`config.mk`:
```
export PLATFORM = asap7
export DESIGN_NAME = rx_381bit_flat
export DESIGN_NICKNAME = d
export VERILOG_FILES = /design/src/rtl/rx_381bit_pkg.sv /design/src/rtl/rx_381bit_if.sv /design/src/rtl/rx_381bit_uart_rx_byte.sv /design/src/rtl/rx_381bit.sv /design/src/flat_wrapper.sv
export SDC_FILE = /design/constraint.sdc
export NUM_CORES = 1
export LEC_CHECK = 0
export ABC_AREA = 1
export BUFFER_PORTS_ARGS = -buffer_cell BUFx2_ASAP7_75t_R
export CAP_MARGIN = 20
export CORE_AREA = 1.2 1.2 31.3 31.5
export CORNER = BC
export CTS_CLUSTER_SIZE = 28
export DETAILED_ROUTE_END_ITERATION = 16
export DIE_AREA = 0 0 32.5 32.7
export GPL_TIMING_DRIVEN = 0
export PLACE_DENSITY = 0.85
export SYNTH_ARGS = -nofsm -noshare
export SYNTH_HDL_FRONTEND = slang
export SYNTH_HIERARCHICAL = 1
export SYNTH_MINIMUM_KEEP_SIZE = 0
export SYNTH_SLANG_ARGS = --single-unit
```
`constraint.sdc`:
```
# times in ps, capacitances in fF
create_clock -name clk -period 280 [get_ports clk]
set_input_delay 28 -clock clk [delete_from_list [all_inputs] [get_ports clk]]
set_output_delay 28 -clock clk [all_outputs]
set_load 2 [all_outputs]
```
`src/rtl/rx_381bit_pkg.sv`:
```
// ---------------------------------------------------------------------------
// rx_381bit_pkg: shared frame constants, state encodings and pad check helper
// Rev 1.0
// ---------------------------------------------------------------------------
`default_nettype none

package rx_381bit_pkg;

  localparam int FRAME_BYTES = 48;
  localparam int PAD_BITS    = 2;
  localparam int DATA_BITS   = 382;
  localparam int FRAME_BITS  = FRAME_BYTES * 8;
  localparam int COUNT_W     = $clog2(FRAME_BYTES + 1);

  // Assembler encoding matches the transmitter's byte-count sequencing.
  typedef enum logic [1:0] {
    ASM_IDLE    = 2'd0,
    ASM_COLLECT = 2'd1,
    ASM_CHECK   = 2'd2
  } asm_state_t;

  typedef enum logic [2:0] {
    RX_IDLE      = 3'd0,
    RX_START     = 3'd1,
    RX_DATA      = 3'd2,
    RX_STOP      = 3'd3,
    RX_WAIT_HIGH = 3'd4
  } rx_state_t;

  function automatic logic pad_ok(input logic [FRAME_BITS-1:0] frame);
    return frame[FRAME_BITS-1 -: PAD_BITS] == '0;
  endfunction

endpackage

`default_nettype wire

```
`src/rtl/rx_381bit_if.sv`:
```
// ---------------------------------------------------------------------------
// rx_381bit_if: UART line input and frame result outputs of rx_381bit
// Rev 1.0
// ---------------------------------------------------------------------------
`default_nettype none

interface rx_381bit_if;
  import rx_381bit_pkg::*;

  logic                 RxD;
  logic [DATA_BITS-1:0] data;
  logic                 valid;
  logic                 done;
  logic                 err;

  modport master (output RxD, input data, valid, done, err);
  modport slave  (input RxD, output data, valid, done, err);

endinterface

`default_nettype wire

```
`src/rtl/rx_381bit_uart_rx_byte.sv`:
```
// ---------------------------------------------------------------------------
// uart_rx_byte: 8N1 bit-level receiver with glitch rejection and framing error
// Rev 1.0
// ---------------------------------------------------------------------------
`default_nettype none

module uart_rx_byte
  import rx_381bit_pkg::*;
#(
  parameter int CLOCKS_PER_BAUD = 868
) (
  input  logic       clk,
  input  logic       reset,
  input  logic       i_rx,
  output logic       o_wr,
  output logic [7:0] o_data,
  output logic       o_ferr,
  output logic       o_busy
);

  localparam int CNT_W = $clog2(CLOCKS_PER_BAUD);
  localparam logic [CNT_W-1:0] c_baud_last = CNT_W'(CLOCKS_PER_BAUD - 1);
  localparam logic [CNT_W-1:0] c_half_last = CNT_W'(CLOCKS_PER_BAUD / 2 - 1);

  logic             r_meta, r_sync, r_prev;
  rx_state_t        r_state, w_state;
  logic [CNT_W-1:0] r_cnt, w_cnt;
  logic [2:0]       r_bit, w_bit;
  logic [7:0]       r_shift, w_shift;
  logic [7:0]       r_data, w_data;
  logic             r_wr, w_wr;
  logic             r_ferr, w_ferr;

  always_ff @(posedge clk or negedge reset) begin
    if (!reset) begin
      r_meta  <= 1'b1;
      r_sync  <= 1'b1;
      r_prev  <= 1'b1;
      r_state <= RX_IDLE;
      r_cnt   <= '0;
      r_bit   <= '0;
      r_shift <= '0;
      r_data  <= '0;
      r_wr    <= 1'b0;
      r_ferr  <= 1'b0;
    end else begin
      r_meta  <= i_rx;
      r_sync  <= r_meta;
      r_prev  <= r_sync;
      r_state <= w_state;
      r_cnt   <= w_cnt;
      r_bit   <= w_bit;
      r_shift <= w_shift;
      r_data  <= w_data;
      r_wr    <= w_wr;
      r_ferr  <= w_ferr;
    end
  end

  always_comb begin
    w_state = r_state;
    w_cnt   = r_cnt;
    w_bit   = r_bit;
    w_shift = r_shift;
    w_data  = r_data;
    w_wr    = 1'b0;
    w_ferr  = 1'b0;
    case (r_state)
      RX_IDLE: begin
        if (r_prev && !r_sync) begin
          w_state = RX_START;
          w_cnt   = '0;
        end
      end
      RX_START: begin
        if (r_cnt == c_half_last) begin
          w_cnt   = '0;
          w_bit   = '0;
          // Line back high at mid start bit means the edge was a glitch.
          w_state = r_sync ? RX_IDLE : RX_DATA;
        end else begin
          w_cnt = r_cnt + 1'b1;
        end
      end
      RX_DATA: begin
        if (r_cnt == c_baud_last) begin
          w_cnt   = '0;
          w_shift = {r_sync, r_shift[7:1]};
          if (r_bit == 3'd7) begin
            w_state = RX_STOP;
          end else begin
            w_bit = r_bit + 1'b1;
          end
        end else begin
          w_cnt = r_cnt + 1'b1;
        end
      end
      RX_STOP: begin
        if (r_cnt == c_baud_last) begin
          w_cnt = '0;
          if (r_sync) begin
            w_wr    = 1'b1;
            w_data  = r_shift;
            w_state = RX_IDLE;
          end else begin
            w_ferr  = 1'b1;
            w_state = RX_WAIT_HIGH;
          end
        end else begin
          w_cnt = r_cnt + 1'b1;
        end
      end
      RX_WAIT_HIGH: begin
        if (r_sync) begin
          w_state = RX_IDLE;
        end
      end
      default: begin
        w_state = RX_IDLE;
      end
    endcase
  end

  assign o_wr   = r_wr;
  assign o_data = r_data;
  assign o_ferr = r_ferr;
  assign o_busy = (r_state != RX_IDLE);

endmodule

`default_nettype wire

```
`src/rtl/rx_381bit.sv`:
```
// ---------------------------------------------------------------------------
// rx_381bit: assembles 48 UART bytes (MSB byte first) into a checked 382-bit frame
// Rev 1.0
// ---------------------------------------------------------------------------
`default_nettype none

module rx_381bit
  import rx_381bit_pkg::*;
#(
  parameter int CLOCKS_PER_BAUD = 868,
  parameter int TIMEOUT_BAUDS   = 32
) (
  input  logic        clk,
  input  logic        reset,
  rx_381bit_if.slave  bus
);

  localparam int c_timeout = TIMEOUT_BAUDS * CLOCKS_PER_BAUD;
  localparam int TMR_W     = $clog2(c_timeout + 1);
  localparam logic [TMR_W-1:0]   c_tmr_last   = TMR_W'(c_timeout - 1);
  localparam logic [COUNT_W-1:0] c_count_last = COUNT_W'(FRAME_BYTES - 1);

  logic       w_byte_wr, w_byte_ferr, w_byte_busy;
  logic [7:0] w_byte_data;

  uart_rx_byte #(
    .CLOCKS_PER_BAUD (CLOCKS_PER_BAUD)
  ) u_rx (
    .clk    (clk),
    .reset  (reset),
    .i_rx   (bus.RxD),
    .o_wr   (w_byte_wr),
    .o_data (w_byte_data),
    .o_ferr (w_byte_ferr),
    .o_busy (w_byte_busy)
  );

  asm_state_t           r_state, w_state;
  logic [FRAME_BITS-1:0] r_sr, w_sr;
  logic [COUNT_W-1:0]   r_count, w_count;
  logic [TMR_W-1:0]     r_timer, w_timer;
  logic [DATA_BITS-1:0] r_data, w_data;
  logic                 r_valid, w_valid;
  logic                 r_done, w_done;
  logic                 r_err, w_err;

  always_ff @(posedge clk or negedge reset) begin
    if (!reset) begin
      r_state <= ASM_IDLE;
      r_sr    <= '0;
      r_count <= '0;
      r_timer <= '0;
      r_data  <= '0;
      r_valid <= 1'b0;
      r_done  <= 1'b0;
      r_err   <= 1'b0;
    end else begin
      r_state <= w_state;
      r_sr    <= w_sr;
      r_count <= w_count;
      r_timer <= w_timer;
      r_data  <= w_data;
      r_valid <= w_valid;
      r_done  <= w_done;
      r_err   <= w_err;
    end
  end

  always_comb begin
    w_state = r_state;
    w_sr    = r_sr;
    w_count = r_count;
    w_timer = r_timer;
    w_data  = r_data;
    w_valid = 1'b0;
    w_done  = r_done;
    w_err   = r_err;
    case (r_state)
      ASM_IDLE: begin
        w_timer = '0;
        if (w_byte_wr) begin
          w_sr    = {r_sr[FRAME_BITS-9:0], w_byte_data};
          w_count = COUNT_W'(1);
          w_err   = 1'b0;
          w_state = ASM_COLLECT;
        end
      end
      ASM_COLLECT: begin
        if (w_byte_wr) begin
          w_sr    = {r_sr[FRAME_BITS-9:0], w_byte_data};
          w_count = r_count + 1'b1;
          w_timer = '0;
          if (r_count == c_count_last) begin
            w_state = ASM_CHECK;
          end
        end else if (w_byte_ferr) begin
          w_err   = 1'b1;
          w_count = '0;
          w_timer = '0;
          w_state = ASM_IDLE;
        end else if (!w_byte_busy) begin
          // Only line-idle time between bytes counts toward the timeout.
          if (r_timer == c_tmr_last) begin
            w_err   = 1'b1;
            w_count = '0;
            w_timer = '0;
            w_state = ASM_IDLE;
          end else begin
            w_timer = r_timer + 1'b1;
          end
        end
      end
      ASM_CHECK: begin
        if (pad_ok(r_sr)) begin
          w_data  = r_sr[DATA_BITS-1:0];
          w_valid = 1'b1;
          w_done  = 1'b1;
        end else begin
          w_err = 1'b1;
        end
        w_count = '0;
        w_state = ASM_IDLE;
      end
      default: begin
        w_state = ASM_IDLE;
      end
    endcase
  end

  assign bus.data  = r_data;
  assign bus.valid = r_valid;
  assign bus.done  = r_done;
  assign bus.err   = r_err;

endmodule

`default_nettype wire

```
`src/flat_wrapper.sv`:
```
// flat-port wrapper written by rule: the top's interface ports become plain ports
module rx_381bit_flat import rx_381bit_pkg::*;
#(
  parameter int CLOCKS_PER_BAUD = 868,
  parameter int TIMEOUT_BAUDS   = 32
)
  (clk, reset, bus_RxD, bus_data, bus_valid, bus_done, bus_err);
  rx_381bit_if bus_i ();
  input  logic clk;
  input  logic reset;
  input wire logic [$bits(bus_i.RxD)-1:0] bus_RxD;
  output wire logic [$bits(bus_i.data)-1:0] bus_data;
  output wire logic [$bits(bus_i.valid)-1:0] bus_valid;
  output wire logic [$bits(bus_i.done)-1:0] bus_done;
  output wire logic [$bits(bus_i.err)-1:0] bus_err;
  assign bus_i.RxD = bus_RxD;
  assign bus_data = bus_i.data;
  assign bus_valid = bus_i.valid;
  assign bus_done = bus_i.done;
  assign bus_err = bus_i.err;
  rx_381bit #(.CLOCKS_PER_BAUD(CLOCKS_PER_BAUD), .TIMEOUT_BAUDS(TIMEOUT_BAUDS)) u_core (.clk(clk), .reset(reset), .bus(bus_i));
endmodule
```
==> flow_summary.json, run 1 <==
{
  "outcome": "complete, but fails checks",
  "violations": "setup timing",
  "floorplan.initialDensity_pct": 58.9,
  "cts_setup_buffers": 0,
  "detail_route.vias_per_cell": 6.96,
  "finalWeightedCongestion": 0.576,
  "clock_path_buffers": 3,
  "clock_pin_slew_on_the_worst_setup_and_hold_paths_ps": 13,
  "largest_net_degree_at_the_start_of_global_routing": 132,
  "finalPower_mw": 6.31,
  "mean_instance_size_in_the_synthesized_netlist_um2": 0.158,
  "cts_max_level": 2,
  "final.setup.worst_slack_ps": -9.92,
  "netlist.area_leader.share_pct": 59.3,
  "fp.dieW_um": 32.5,
  "report.final.setup_viol": 40,
  "design.die.area_um2": 1060,
  "cts_sink_count": 829,
  "fp.coreArea_um2": 900,
  "globalRoute.totalOverflow": 0,
  "grt_first_pass_wirelength_um": 16900,
  "path_max_fanout": 128,
  "starting_drc_count_in_detailed_routing": 980,
  "timing.final.crit_share_pct": 104,
  "cts.hold.buffers_added": 11,
  "setup_clock_skew_after_layout_ps": 8.12,
  "placedCellCount": 4842,
  "route.antenna.remaining_nets": 0,
  "rsz0062_at_grt": "false",
  "hold_class": "input pin to flop",
  "drc_errors": 0,
  "layout-drive-gt1-share_pct": 16.6,
  "routed_wire_length_per_instance_um": 2.21,
  "p_leak_nw": 286,
  "port-buffer-count": 387,
  "timing_worst_slew_pin_value_ps": 302,
  "design.final.nets": 4622,
  "clockRootBuffer": "BUFx8",
  "ys_ff_latch": 829,
  "io-pin-count": 388,
  "power_density_nw_per_um2": 10100,
  "finalHoldViolations": 0,
  "period_needed_ps": 290,
  "criticalPathCategory": "input pin to async pin",
  "timing.hold.worst_path_depth": 6,
  "yosysWarnings": 34,
  "route.vias.total": 34300,
  "ys_top_cells_by_area": "DFFASRHQNx1, AOI21x1, NOR2x1",
  "total_of_max_cap_violations": 0,
  "netlist_top_cells_count": "DFFASRHQNx1, NOR2x1, INVx1",
  "netlist_area_pre_place_um2": 530,
  "vdd.ir_drop.worst_mv": 5.41,
  "timing.critical_path.arrival_ps": 385,
  "placement_rows": 111,
  "drtPass1Iterations": 4,
  "timing.critical_path.to_type": "async pin",
  "reg2reg_depth": 8,
  "yosysMostFrequentCell": "DFFASRHQNx1",
  "synth.largest_area_cell": "DFFASRHQNx1",
  "finalNonFillerCells": 4929,
  "insertion_delay_ps": 78,
  "synth_cell_type_count": 31,
  "grt.total_usage_pct": 12.1,
  "postSynthCellCount": 3343,
  "worstSetupStartpointType": "input pin",
  "vias_in_the_first_global_route": 30800,
  "regToRegSetupSlack_ps": 46,
  "finalMaxSlewViolations": 0,
  "required_ps": 375,
  "timing.slew.headroom_pct": 5.61,
  "syn_to_final_growth_pct": 17.8,
  "proportion_of_synthesized_chip_area_in_sequential_cells_pct": 59.3,
  "max_clock_freq_ghz": 3.45,
  "synth_ff_type": "DFFASRHQNx1",
  "synthArstFlopShare_pct": 100,
  "diodes": 0,
  "die_height_um": 32.7,
  "cts_inserted_buffers": 42,
  "tritoncts_clock_tree": "done",
  "dp_hpwl_um": 8110,
  "wl_um": 10900,
  "cts_repair_resize_count": 0
}
==> metrics by stage <==
| step | setup TNS (ps) | hold slack (ps) | setup WS (ps) | util, % | instance area (µm²) |
|---|---|---|---|---|---|
| 6_report | -234 | 10.7 | -9.92 | 69.3 | 624 |
| 5_1_grt | 0 | 5.99 | 19.8 | 69.3 | 624 |
| 4_1_cts | 0 | 2.91 | 47.5 | 69.3 | 624 |
| 3_5_place_dp | 0 | 29.2 | 44.3 | 67.2 | 605 |
| 3_3_place_gp | -631483 | 29.2 | -1029 | 66.9 | 602 |
| 2_1_floorplan | 0 | 2.21 | 69.4 | - | 566 |
==> worst paths after layout <==
check	start	end
max	reset	u_core/r_sr[79]
min	bus_RxD	u_core/u_rx/r_meta
max reg2reg	u_core/u_rx/r_state[1]	u_core/r_timer[9]
min reg2reg	u_core/u_rx/r_meta	u_core/u_rx/r_sync
max in group clk	u_core/u_rx/r_state[1]	u_core/r_timer[9]
min in group asynchronous	reset	u_core/r_sr[268]
==> sequential cells by signal, summed over array words and instances (netlist names), 6 cells and up <==
register / cells
u_core/r_sr: 384
u_core/bus.data: 382
u_core/u_rx/r_shift: 8
u_core/u_rx/r_cnt: 10
u_core/r_count: 6
u_core/u_rx/o_data: 8
u_core/r_timer: 15
==> layout make-up <==
type,count,area [µm²]
clock buffers,69,17.2
well taps,278,8.11
repair buffers,405,31.8
inverters,470,20.7
flip-flops and latches,829,314
fillers,4365,276
clock inverters,7,0.787
tie cells,829,36.3
multi-input cells,1825,177
plain buffers,217,17.9
==> report_power, final <==
part           switching, mW  internal (mW)
Clock                   1.51           1.72
Combinational          0.449          0.149
Sequential            0.0370           2.45
Total                   2.00           4.31
==> worst max-delay path, stage by stage <==
cell,delay [ps]
BUFx2,10
BUFx2,12
BUFx2,12
BUFx2,12
BUFx8,17
BUFx24,23
BUFx16f,31
BUFx24,50
==> placed cells by master, fill, tap and decap left out, types with 13 or more instances in the layout <==
cell type / Yosys / routed
OAI21x1: 40 / 40
NAND2x1: 61 / 61
BUFx2: 145 / 553
XOR2x2: 13 / 13
INVx1: 461 / 461
NAND3x1: 13 / 13
BUFx16f: 0 / 43
AOI21x1: 375 / 375
DFFASRHQNx1: 829 / 829
BUFx4f: 21 / 21
AO21x1: 425 / 425
TIEHIx1: 2 / 829
AND3x1: 361 / 361
NOR2x1: 474 / 474
BUFx3: 43 / 43
==> cells by family after synthesis <==
kind of cell	Yosys count	synth area share [%]
and+or+nand+nor	955	16.5
AOI/OAI and AO/OA	855	16.5
DFF	829	59.3
buffers and inverters	687	7.29
xor gates and xnor gates	15	0.454
other	2	0.0165
==> metal layers <==
metal	track usage, %	routed length, µm
M6	0	0
M5	1.75	256
M4	3.27	1330
M3	25.6	5660
M2	28.7	3630
M7	0	0
(Power assumes the default switching activity.)
==> run 2: changes to the inputs <==
--- a/config.mk
+++ b/config.mk
@@ -8,11 +8,11 @@
 export ABC_AREA = 1
 export BUFFER_PORTS_ARGS = -buffer_cell BUFx2_ASAP7_75t_R
 export CAP_MARGIN = 20
-export CORE_AREA = 1.2 1.2 31.3 31.5
+export CORE_AREA = 1.5 1.5 31.6 31.8
 export CORNER = BC
 export CTS_CLUSTER_SIZE = 28
 export DETAILED_ROUTE_END_ITERATION = 16
-export DIE_AREA = 0 0 32.5 32.7
+export DIE_AREA = 0 0 33.1 33.3
 export GPL_TIMING_DRIVEN = 0
 export PLACE_DENSITY = 0.85
 export SYNTH_ARGS = -nofsm -noshare
==> flow_summary.json, run 2 (synthesis gave the netlist of run 1 again) <==
{
  "timing.slew.headroom_pct": -18.8,
  "layout-drive-gt1-share_pct": 16.6,
  "power_frac_clock_pct": 50.4,
  "p_int_mw": 4.15,
  "grt_first_pass_wirelength_um": 16900,
  "starting_drc_count_in_detailed_routing": 869,
  "design.final.nets": 4622,
  "tritoncts_clock_tree": "done",
  "layout.area.seq_um2": 314,
  "timing.critical_path.to_type": "async pin",
  "place_ws_ps": -17.7,
  "fp.coreArea_um2": 901,
  "finalWeightedCongestion": 0.579,
  "clock_pin_slew_on_the_worst_setup_and_hold_paths_ps": 17,
  "largest_register_ffs": 384,
  "diodes": 0,
  "floorplan.initialDensity_pct": 58.8,
  "timing.critical_path.arrival_ps": 433,
  "placedCellCount": 4842,
  "fin_worst_hold_slack_ps": 6.10,
  "part_of_the_total_power_dissipated_in_combinational_logic_pct": 9.7,
  "finalNonFillerCells": 4929,
  "placement_rows": 111,
  "power.switching_fraction_pct": 33.3,
  "grt.total_usage_pct": 11.7,
  "cts_sink_count": 829,
  "drc_errors": 0,
  "reg2reg_depth": 7,
  "rsz0062_at_grt": "false",
  "route.antenna.remaining_nets": 0,
  "route.vias.total": 34500,
  "required_ps": 376,
  "drtPass1Iterations": 4,
  "io-pin-count": 388,
  "dp_hpwl_um": 8140,
  "hold_class": "input pin to async pin",
  "worstSetupStartpointType": "input pin",
  "worstReg2RegStart": "u_core/r_state[0]",
  "finalHoldViolations": 0,
  "timing.final.crit_share_pct": 120,
  "finalPower_mw": 6.22,
  "total_of_max_cap_violations": 0,
  "multi_input_area_um2": 177,
  "timing_worst_slew_pin_value_ps": 380,
  "clock_path_buffers": 3,
  "criticalPathCategory": "input pin to async pin",
  "syn_to_final_growth_pct": 17.8,
  "vdd.ir_drop.worst_mv": 5.93,
  "path_max_fanout": 132,
  "globalRoute.totalOverflow": 0,
  "vias_in_the_first_global_route": 30600,
  "regToRegSetupSlack_ps": 44,
  "design.die.area_um2": 1100,
  "outcome": "complete, but fails checks",
  "largest-register": "u_core/r_sr",
  "total_switching_power_mw": 2.07,
  "violations": "slew limit, setup timing",
  "final.setup.worst_slack_ps": -56.7,
  "fp.dieW_um": 33.1,
  "port-buffer-count": 387,
  "critical_path.reg2reg.endpoint": "u_core/bus.data[75]",
  "detail_route.vias_per_cell": 6.99,
  "insertion_delay_ps": 75,
  "seqPwrFrac_pct": 39.9,
  "layout_common_cells": "DFFASRHQNx1, TIEHIx1, BUFx2",
  "setup_clock_skew_after_layout_ps": 9.05,
  "report.final.setup_viol": 99,
  "cts_max_level": 2,
  "period_needed_ps": 337,
  "final.fill_count": 4344,
  "p_leak_nw": 286,
  "wl_um": 10900,
  "power_density_nw_per_um2": 9970,
  "routed_wire_length_per_instance_um": 2.21,
  "clockRootBuffer": "BUFx8",
  "max_clock_freq_ghz": 2.97,
  "finalMaxSlewViolations": 51,
  "die_height_um": 33.3,
  "largest_net_degree_at_the_start_of_global_routing": 131,
  "cts_inserted_buffers": 42
}
## run 2: cell count changes in the layout (fill, tap and decap cells not counted), sizes merged
cell     change
INV         +14
BUF         -16
CKINVDC      +2
## run 2: power by group through the flow
stage               registers (mW)  clock network (mW)  logic, mW
detailed placement            2.55                   0      0.587
floorplan                     2.55                   0      0.456
CTS                           2.49                3.14      0.591
global route                  2.48                3.26      0.635
finish                        2.48                3.13      0.602
global placement              2.55                   0      0.564
## run 2: worst max path at each step
stage                     slack [ps]                   start              endpoint
after floorplan                   69  u_core/u_rx/r_state[1]     u_core/r_timer[6]
after global placement         -1079                   reset    u_core/u_rx/r_prev
after detailed placement         -18                   reset   u_core/bus.data[99]
after CTS                         47  u_core/u_rx/r_state[1]    u_core/r_timer[12]
after global routing               2                   reset  u_core/bus.data[103]
final                            -57                   reset  u_core/bus.data[102]
## run 2: area by class of cell
cell class | instances | share of cell area [%]
Inverter | 470 | 3.32
Buffer | 217 | 2.88
Tie cell | 829 | 5.81
Tap cell | 278 | 1.30
Sequential cell | 829 | 50.4
Clock buffer | 53 | 2.37
Multi-Input combinational cell | 1825 | 28.3
Clock inverter | 23 | 0.444
Timing Repair Buffer | 405 | 5.20
## run 2: what timing repair did
item | 4_1_cts | 5_1_grt
hold buffers | 9 | 0
setup endpoints to repair | 0 | 101
endpoints found under the hold margin | 106 | 0
setup buffers | 0 | 0
## run 2: critical path, stage by stage
cell and delay, ps:
BUFx2 10, BUFx2 12, BUFx2 12, BUFx8 18, BUFx24 23, BUFx24 53
BUFx16f 25, BUFx24 36
## run 2: metal layers
layer / wire length [µm] / track usage, % / share of wire, %
M7: 0 / 0 / 0
M6: 0 / 0 / 0
M5: 265 / 1.64 / 2.4
M4: 1330 / 3.20 / 12
M3: 5640 / 24.7 / 52
M2: 3660 / 27.9 / 34
## run 2: stage by stage
stage,area (µm²),TNS (ps),util (%)
2_1_floorplan,566,0,-
3_3_place_gp,602,-637210,66.8
3_5_place_dp,605,-1078,67.1
4_1_cts,623,0,69.1
5_1_grt,624,0,69.2
6_report,624,-4316,69.2
==> run 3: changes to the inputs <==
--- a/config.mk
+++ b/config.mk
@@ -13,10 +13,7 @@
 export CTS_CLUSTER_SIZE = 28
 export DETAILED_ROUTE_END_ITERATION = 16
 export DIE_AREA = 0 0 33.1 33.3
-export GPL_TIMING_DRIVEN = 0
-export PLACE_DENSITY = 0.85
+export PLACE_DENSITY = 0.84
 export SYNTH_ARGS = -nofsm -noshare
 export SYNTH_HDL_FRONTEND = slang
-export SYNTH_HIERARCHICAL = 1
-export SYNTH_MINIMUM_KEEP_SIZE = 0
 export SYNTH_SLANG_ARGS = --single-unit
==> flow_summary.json, run 3 <==
{
  "outcome": "finished clean",
  "diodes": 0,
  "starting_drc_count_in_detailed_routing": 1175,
  "largest_net_degree_at_the_start_of_global_routing": 97,
  "layout_common_cells": "DFFASRHQNx1, TIEHIx1, NOR2x1",
  "reg2reg_depth": 7,
  "report.final.setup_viol": 0,
  "setup_clock_skew_after_layout_ps": 8.65,
  "tritoncts_clock_tree": "done",
  "worst_setup_path_endpoint": "u_core.bus.data[103]",
  "fin_setup_tns_ps": 0,
  "timing.critical_path.to_type": "flop",
  "postSynthCellCount": 3609,
  "finalMaxSlewViolations": 0,
  "cts_max_level": 2,
  "largest-register": "u_core.r_sr",
  "vias_in_the_first_global_route": 30200,
  "die_height_um": 33.3,
  "design.die.area_um2": 1100,
  "netlist.area_leader.share_pct": 59.5,
  "ys_ff_latch": 829,
  "syn_to_final_growth_pct": 16.7,
  "grt.total_usage_pct": 10.8,
  "critPathBufInv": 3,
  "yosysMostFrequentCell": "DFFASRHQNx1",
  "mean_instance_size_in_the_synthesized_netlist_um2": 0.146,
  "cts_repair_resize_count": 0,
  "clock_path_buffers": 3,
  "path_max_fanout": 64,
  "max_clock_freq_ghz": 3.96,
  "fp.coreArea_um2": 901,
  "cts_setup_buffers": 0,
  "synth_ff_type": "DFFASRHQNx1",
  "cts_inserted_buffers": 41,
  "critical_path.reg2reg.endpoint": "u_core.bus.data[103]",
  "placement_rows": 111,
  "cts_sink_count": 829,
  "critical_path.cell_chain": "NOR2x1 > INVx2 > NOR2x2 > BUFx6f > BUFx24 > NOR2x1 > AO21x1",
  "post-route-util_pct": 68.4,
  "criticalPathCategory": "flop to flop",
  "finalHoldViolations": 0,
  "floorplan.initialDensity_pct": 58.6,
  "timing.critical_path.arrival_ps": 310,
  "required_ps": 338,
  "ys_top_cells_by_area": "DFFASRHQNx1, NOR2x1, AO21x1",
  "synth_cell_type_count": 28,
  "detail_route.vias_per_cell": 6.51,
  "route.antenna.remaining_nets": 0,
  "drtPass1Iterations": 4,
  "io-pin-count": 388,
  "worstReg2RegStart": "u_core.r_state[1]",
  "m4WireLength_um": 1030,
  "wl_m3_um": 5180,
  "wl_um": 9970,
  "cpMostUsedCell": "NOR2x1",
  "p_leak_nw": 280,
  "hold_class": "input pin to flop",
  "rsz0062_at_grt": "false",
  "layout-drive-gt1-share_pct": 13.7,
  "netlist_top_cells_count": "DFFASRHQNx1, NOR2x1, INVx1",
  "power_density_nw_per_um2": 10000,
  "worstSetupStartpointType": "flop",
  "insertion_delay_ps": 77,
  "crit_path_max_incr_delay_ps": 54,
  "drc_errors": 0,
  "finalWeightedCongestion": 0.568,
  "dp_hpwl_um": 7290,
  "timing_worst_slew_pin_value_ps": 202,
  "route.vias.total": 33200,
  "design.final.nets": 4788,
  "clockRootBuffer": "BUFx8",
  "vdd.ir_drop.worst_mv": 6.00,
  "yosysWarnings": 1,
  "port-buffer-count": 387,
  "timing.critical_path.depth": 7,
  "critical-path-slowest-cell": "DFFASRHQNx1",
  "worstSetupStartpoint": "u_core.r_state[1]",
  "timing.slew.headroom_pct": 36.8,
  "grt_first_pass_wirelength_um": 15900,
  "timing.final.crit_share_pct": 90.2,
  "routed_wire_length_per_instance_um": 1.96,
  "largest_register_ffs": 384,
  "proportion_of_synthesized_chip_area_in_sequential_cells_pct": 59.5,
  "period_needed_ps": 253,
  "cts.hold.buffers_added": 9,
  "fp.dieW_um": 33.1,
  "regToRegSetupSlack_ps": 27,
  "clock_pin_slew_on_the_worst_setup_and_hold_paths_ps": 16,
  "synth.largest_area_cell": "DFFASRHQNx1",
  "wirelength_m2_um": 3490,
  "globalRoute.totalOverflow": 0,
  "cp_top_family": "buffers and inverters",
  "total_of_max_cap_violations": 0,
  "netlist_area_pre_place_um2": 528,
  "synthArstFlopShare_pct": 100
}
run 3: changes by cell type after synthesis, sizes merged, moves of 38 or more:
cell	change
AND3	-344
BUF	-38
AOI21	-353
OA21	+58
NAND2	+50
AO21	+303
NOR2	+288
INV	+302
run 3: layer usage:
layer	global-route usage [%]	part of all wire (%)	vias to the layer above
M3	22.8	52	2173
M2	26.1	35	18400
M4	2.02	10	319
M5	1.79	2.8	0
M1	-	-	12300
M7	0	0	-
M6	0	0	0
run 3: logic make-up after synthesis:
| kind of cell | count (synthesis) | synth area share (%) |
|---|---|---|
| buf+inv | 951 | 9.17 |
| compound gates | 869 | 15.0 |
| other cells | 1 | 0.00829 |
| simple gates | 952 | 16.1 |
| flops | 829 | 59.5 |
| xor+xnor | 7 | 0.213 |
run 3: how the worst min path moves through the flow:
stage,from,to,slack (ps),depth (start not counted)
CTS,bus_RxD,u_core.u_rx.r_meta,3,6
finish,bus_RxD,u_core.u_rx.r_meta,9,6
global route,bus_RxD,u_core.u_rx.r_meta,5,6
floorplan,reset,u_core.u_rx.r_meta,2,0
global placement,bus_RxD,u_core.u_rx.r_meta,29,1
detailed placement,bus_RxD,u_core.u_rx.r_meta,30,1
run 3: where the power goes:
| group | total [mW] | switching (mW) | internal (mW) |
|---|---|---|---|
| clock | 3.22 | 1.56 | 1.66 |
| sequential | 2.46 | 0.0266 | 2.43 |
| combinational | 0.480 | 0.370 | 0.111 |
run 3: stage by stage:
step	setup slack (ps)	cells	cell area (µm²)	hold WS, ps	power [mW]
after floorplan	79.1	4437	564	2.21	2.87
after global placement	59.6	5011	597	29.3	2.99
after detailed placement	52.8	5011	597	29.6	3.00
after CTS	47.2	5095	616	3.22	6.17
after global routing	27.1	5095	616	4.59	6.33
final	27.3	5095	616	9.34	6.16
run 3: tightest hold or removal path, stage by stage:
cell   delay [ps]
BUFx2          10
BUFx2          12
BUFx2          12
BUFx2          12
BUFx2          12
BUFx2          12
run 3: layout make-up:
class | count | area (µm²)
clock buffer | 59 | 16.1
sequential | 829 | 314
fill | 4372 | 285
clock inverter | 16 | 2.19
multi-input combinational | 1828 | 165
timing repair buffer | 484 | 40.2
tie | 829 | 36.3
tap | 278 | 8.11
inverter | 772 | 33.9
